<file path="src/rtl/cpu_bus_master_pkg.sv">
// cpu_bus_master_pkg: shared FSM state codes and width helpers for the bus master.
package cpu_bus_master_pkg;
  typedef enum logic [2:0] {
    io_idle        = 3'd0,
    io_read_begin  = 3'd1,
    io_read_wait   = 3'd2,
    io_write_begin = 3'd3,
    io_write_wait  = 3'd4,
    io_done        = 3'd5
  } io_state_t;
  function automatic int idx_w(input int n);
    return n > 1 ? $clog2(n) : 1;
  endfunction
  function automatic int cnt_w(input int t);
    return t > 0 ? $clog2(t + 1) : 1;
  endfunction
endpackage

</file>
<file path="src/rtl/cpu_bus_master_rr_arbiter.sv">
// rr_arbiter: fixed-priority or round-robin pick of one requester, one-hot grant plus index.
module rr_arbiter
  import cpu_bus_master_pkg::*;
#(
  parameter int N_REQ = 3,
  localparam int IDX_W = idx_w(N_REQ)
) (
  input  logic [N_REQ-1:0] req,
  input  logic             mode,
  input  logic [IDX_W-1:0] ptr,
  output logic [N_REQ-1:0] grant,
  output logic [IDX_W-1:0] idx
);
  logic             found;
  logic [IDX_W-1:0] c;
  // Scan from the pointer in round-robin mode, from channel 0 otherwise.
  always_comb begin
    grant = '0;
    idx   = '0;
    found = 1'b0;
    c     = '0;
    for (int i = 0; i < N_REQ; i++) begin
      c = mode ? IDX_W'((int'(ptr) + i) % N_REQ) : IDX_W'(i);
      if (!found && req[c]) begin
        found    = 1'b1;
        grant[c] = 1'b1;
        idx      = c;
      end
    end
  end
endmodule

</file>
<file path="src/rtl/cpu_bus_master.sv">
// cpu_bus_master: arbitrates CPU requesters onto a single begin/wait bus with timeout.
module cpu_bus_master
  import cpu_bus_master_pkg::*;
#(
  parameter int ADDR_W  = 32,
  parameter int DATA_W  = 32,
  parameter int N_REQ   = 3,
  parameter int RR_MODE = 0,
  parameter int TIMEOUT = 255
) (
  input  logic                    clk,
  input  logic                    reset,
  input  logic [N_REQ-1:0]        req_valid,
  input  logic [N_REQ-1:0]        req_write,
  input  logic [N_REQ*ADDR_W-1:0] req_addr,
  input  logic [N_REQ*DATA_W-1:0] req_wdata,
  output logic [N_REQ-1:0]        req_done,
  output logic [N_REQ-1:0]        req_error,
  output logic [DATA_W-1:0]       rdata,
  output logic [ADDR_W-1:0]       bus_addr,
  output logic [DATA_W-1:0]       bus_wdata,
  output logic                    bus_read,
  output logic                    bus_write,
  input  logic [DATA_W-1:0]       bus_rdata,
  input  logic                    bus_ready,
  output logic [2:0]              io_state
);
  localparam int IDX_W = idx_w(N_REQ);
  localparam int CNT_W = cnt_w(TIMEOUT);
  io_state_t        state, next;
  logic [N_REQ-1:0] grant;
  logic [IDX_W-1:0] gidx, g, rr_ptr;
  logic [ADDR_W-1:0] sel_addr, addr_q;
  logic [DATA_W-1:0] sel_wdata, wdata_q;
  logic             sel_write, err, tmo, waiting, accept;
  logic [CNT_W-1:0] cnt;
  rr_arbiter #(.N_REQ(N_REQ)) u_arb (
    .req  (req_valid),
    .mode (RR_MODE != 0),
    .ptr  (rr_ptr),
    .grant(grant),
    .idx  (gidx)
  );
  always_comb begin
    sel_addr  = '0;
    sel_wdata = '0;
    for (int i = 0; i < N_REQ; i++) begin
      if (grant[i]) begin
        sel_addr  = req_addr[i*ADDR_W +: ADDR_W];
        sel_wdata = req_wdata[i*DATA_W +: DATA_W];
      end
    end
  end
  assign sel_write = |(req_write & grant);
  assign waiting   = state == io_read_wait || state == io_write_wait;
  assign accept    = state == io_idle && |req_valid;
  assign tmo       = TIMEOUT != 0 && cnt == CNT_W'(TIMEOUT);
  always_ff @(posedge clk) state <= reset ? io_idle : next;
  always_comb begin
    next = io_idle;
    case (state)
      io_idle:        next = !accept ? io_idle : sel_write ? io_write_begin : io_read_begin;
      io_read_begin:  next = io_read_wait;
      io_write_begin: next = io_write_wait;
      io_read_wait:   next = bus_ready || tmo ? io_done : io_read_wait;
      io_write_wait:  next = bus_ready || tmo ? io_done : io_write_wait;
      io_done:        next = io_idle;
      default:        next = io_idle;
    endcase
  end
  always_ff @(posedge clk) begin
    if (reset) begin
      g       <= '0;
      addr_q  <= '0;
      wdata_q <= '0;
      cnt     <= '0;
      err     <= 1'b0;
      rdata   <= '0;
      rr_ptr  <= '0;
    end else begin
      if (accept) begin
        g       <= gidx;
        addr_q  <= sel_addr;
        wdata_q <= sel_wdata;
      end
      if (state == io_read_begin || state == io_write_begin) cnt <= '0;
      else if (waiting && !bus_ready && !tmo) cnt <= cnt + 1'b1;
      // Ready takes precedence over a timeout landing on the same cycle.
      if (waiting && !bus_ready && tmo) err <= 1'b1;
      else if (state == io_done) err <= 1'b0;
      if (state == io_read_wait && bus_ready) rdata <= bus_rdata;
      if (state == io_done && RR_MODE != 0) rr_ptr <= g == IDX_W'(N_REQ - 1) ? '0 : g + 1'b1;
    end
  end
  always_comb begin
    req_done  = '0;
    req_error = '0;
    if (state == io_done) begin
      req_done[g]  = 1'b1;
      req_error[g] = err;
    end
  end
  assign bus_read  = state == io_read_begin;
  assign bus_write = state == io_write_begin;
  assign bus_addr  = addr_q;
  assign bus_wdata = wdata_q;
  assign io_state  = state;
endmodule

</file>
<file path="config.mk">
export PLATFORM = ihp-sg13g2
export DESIGN_NAME = cpu_bus_master
export DESIGN_NICKNAME = d
export VERILOG_FILES = /design/src/rtl/cpu_bus_master_pkg.sv /design/src/rtl/cpu_bus_master_rr_arbiter.sv /design/src/rtl/cpu_bus_master.sv
export SDC_FILE = /design/constraint.sdc
export NUM_CORES = 1
export LEC_CHECK = 0
export ABC_AREA = 1
export BUFFER_PORTS_ARGS = -buffer_cell sg13g2_buf_2
export CORE_ASPECT_RATIO = 1.5
export CORE_UTILIZATION = 43
export DETAILED_ROUTE_END_ITERATION = 10
export GPL_ROUTABILITY_DRIVEN = 0
export PLACE_DENSITY = 0.79
export SLEW_MARGIN = 5
export SYNTH_ARGS = -nofsm -noshare
export SYNTH_HDL_FRONTEND = slang
export SYNTH_SLANG_ARGS = --single-unit
</file>
<file path="constraint.sdc">
create_clock -name clk -period 0.9 [get_ports clk]
set_input_delay 0.09 -clock clk [delete_from_list [all_inputs] [get_ports clk]]
set_output_delay 0.09 -clock clk [all_outputs]
set_load 0.005 [all_outputs]
</file>
==> flow_metrics.env <==
export IMPL_outcome="finished, violations left"
export IMPL_violations="max-fanout violations, negative setup slack"
export IMPL_ant_nets=0
export IMPL_skew_ns=0.002917
export IMPL_nNetsFinal=1458
export IMPL_num_tap_cells=0
export IMPL_period_share_pct=129.7
export IMPL_worst_pin_slew_ns=0.2229
export IMPL_crit_family="simple AND/OR/NAND/NOR gates"
export IMPL_max_freq_mhz=856.4
export IMPL_n_fill_cell=1057
export IMPL_clk_latency_ns=0.29
export IMPL_ir_drop_mv=51.13
export IMPL_first_global_vias=6518
export IMPL_setup_slack_ns=-0.2677
export IMPL_drtIter0Drc=387
export IMPL_synthCells=623
export IMPL_dp_cells=1164
export IMPL_grt_max_degree=17
export IMPL_start_kind="flop"
export IMPL_io_buffers=339
export IMPL_fp_row_count=50
export IMPL_antenna_cells=0
export IMPL_setup_tns_ns=-22.23
export IMPL_ys_seq_area_share_pct=50.47
export IMPL_htree_num_levels=4
export IMPL_io_pins=340
export IMPL_leakagePower_nw=581.5
export IMPL_ys_types=28
export IMPL_num_vias=6695
export IMPL_grt_usage_pct=11.15
export IMPL_clk_pin_slew_ns=0.03
export IMPL_final_area_um2=17720
export IMPL_cp_end_kind="flop"
export IMPL_hpwl_um=25700
export IMPL_drt_pass1_iter_count=5
export IMPL_hold_path_class="input port to flop"
export IMPL_design_core_area_um2=24220
export IMPL_cpMaxStageDelayCell="dfrbpq_2"
export IMPL_slew_violations=0
export IMPL_worst_hold_slack_ns=0.02048
export IMPL_fp_dieW_um=163.7
export IMPL_cts_buffers=17
export IMPL_hold_violations=0
export IMPL_cts_sinks=110
export IMPL_die_y_um=228.0
export IMPL_rsz0062_at_grt="true"
export IMPL_cts_tree="built"
export IMPL_antenna_found_initial=0
export IMPL_synth_seq_cells=110
export IMPL_drive_gt1_share_pct=41.71
export IMPL_path_max_fanout=5
export IMPL_p_per_area_nw_per_um2=1344
export IMPL_clockRootBuffer="buf_8"
export IMPL_area_delta_synth_final_pct=65.98
export IMPL_drt_total_wl_um=32680
export IMPL_drv_fanout=1
export IMPL_start_util_pct=44.08
export IMPL_cp_num_buf_inv=3
export IMPL_cts_path_max_buffers=2
export IMPL_maxCapViolations=0
export IMPL_finalSetupViolations=118
export IMPL_fin_crit_ns=1.168
export IMPL_grt_overflow_total=0
export IMPL_criticalPathCategory="flop to flop"
export IMPL_synth_warnings=1
export IMPL_grt_pass1_wl_um=46320
export IMPL_wl_per_cell_um=26.68
export IMPL_route_detailed_drc=0
export IMPL_final_cell_count_no_fill=1225
export IMPL_placed_area_um2=15070
export IMPL_synth_avg_cell_area_um2=17.14
export IMPL_syn_area_um2=10680
export IMPL_worstPathRequired_ns=1.07
export IMPL_path_cells="inv_2, buf_1, nor2_2, nand2_2, buf_1, a21oi_2, nand2_2, nor2b_1, nor2b_1, nor2_1"
export IMPL_viasPerCell=5.465
export IMPL_slew_headroom_pct=91.11
export IMPL_max_stage_delay_ns=0.19
export IMPL_design_die_area_um2=37310
export IMPL_place_ws_ns=-0.1468
export IMPL_worst_ep_arrival_time_ns=1.34
==> cells in the final DEF, fill, tap and decap left out, types with 21 or more instances in the layout <==
cell           netlist  final
a221oi_1            64     64
buf_8               22     40
buf_2                5    364
dfrbpq_1           110    105
inv_1               46     46
buf_16               2     39
o21ai_1            100    100
dlygate4sd3_1        0     21
tiehi                1    110
buf_1               15     74
nor2b_1             60     59
a21oi_1            110     99
==> through the flow <==
| stage | total power [mW] | util [%] |
|---|---|---|
| 6_report | 23.82 | 73.17 |
| 5_1_grt | 24.82 | 73.17 |
| 4_1_cts | 22.02 | 69.84 |
| 3_5_place_dp | 15.68 | 62.23 |
| 3_3_place_gp | 15.53 | 62.23 |
| 2_1_floorplan | 12.87 | - |
==> logic make-up (layout without fill, tap and decap cells) <==
kind of cell	after synthesis	after routing	share of synthesized area, %
XOR/XNOR	3	3	0.4078
buffers and inverters	107	600	11.50
AO/OA/AOI/OAI	275	275	26.68
flip-flops	110	110	50.47
other	1	110	0.06797
AND/OR/NAND/NOR	127	127	10.88
==> state kept, by name (all words and copies together) (netlist names) <==
| name | count |
|---|---|
| cnt | 8 |
| bus_wdata | 32 |
| g | 2 |
| err | 1 |
| bus_addr | 32 |
| rdata | 32 |
| io_state | 3 |
==> power by group <==
group	switching (mW)	internal, mW
clock	1.38	2.67
sequential	0.636	9.09
combinational	3.71	6.35
==> synth_stat cells (all sizes together) <==
| cell | count | area (µm²) |
|---|---|---|
| a21oi | 111 | 1012 |
| dfrbpq | 110 | 5389 |
| o21ai | 100 | 907.2 |
| nor2b | 69 | 658.6 |
| a221oi | 64 | 929.0 |
| buf | 56 | 938.0 |
| inv | 51 | 290.3 |
| nand2 | 24 | 192.3 |
| nand3 | 11 | 99.79 |
| nor2 | 10 | 83.46 |
| nor3 | 8 | 79.83 |
| and2 | 3 | 27.22 |
| xnor2 | 2 | 29.03 |
| nand2b | 1 | 9.072 |
| nand4 | 1 | 10.89 |
| tiehi | 1 | 7.258 |
| xor2 | 1 | 14.52 |
==> routing by layer <==
metal | wire length (µm) | global-route usage (%) | share of wire [%] | vias up
Metal1 | - | - | - | 3413
Metal2 | 16630 | 27.70 | 51 | 3023
Metal3 | 14640 | 17.82 | 45 | 255
Metal4 | 1389 | 0 | 4.2 | 4
Metal5 | 25 | 0 | 0.076 | -
==> worst register-to-register path: cells and delay by family (launching register included) <==
kind	cells	stage delay (ns)
flops	1	0.19
compound gates	1	0.15
buf+inv	3	0.20
simple gates	6	0.52
==> path summary, 6_finish.rpt <==
path	from	to	slack (ns)	depth (start not counted)
hold reg to reg	rdata[26]	rdata[26]	0.28	2
hold / removal	bus_rdata[13]	rdata[13]	0.02	3
setup reg to reg	io_state[1]	cnt[4]	-0.27	10
setup / recovery	io_state[1]	cnt[4]	-0.27	10
==> layout make-up <==
type / instances / area (µm²) / share of cell area, %
clock buffer: 17 / 749.3 / 4.228
inverter: 51 / 297.6 / 1.679
sequential: 110 / 5398 / 30.46
clock inverter: 2 / 10.89 / 0.06142
tie: 110 / 798.3 / 4.504
multi-input combinational: 405 / 4193 / 23.66
timing repair buffer: 530 / 6276 / 35.41
==> what timing repair did <==
item,CTS,global route
pin swaps,8,36
resized for setup,75,74
hold buffers,21,0
setup buffers,13,11
setup endpoints to repair,116,119
hold endpoints to repair,21,0
No activity file was read; power rests on OpenSTA's default activity.
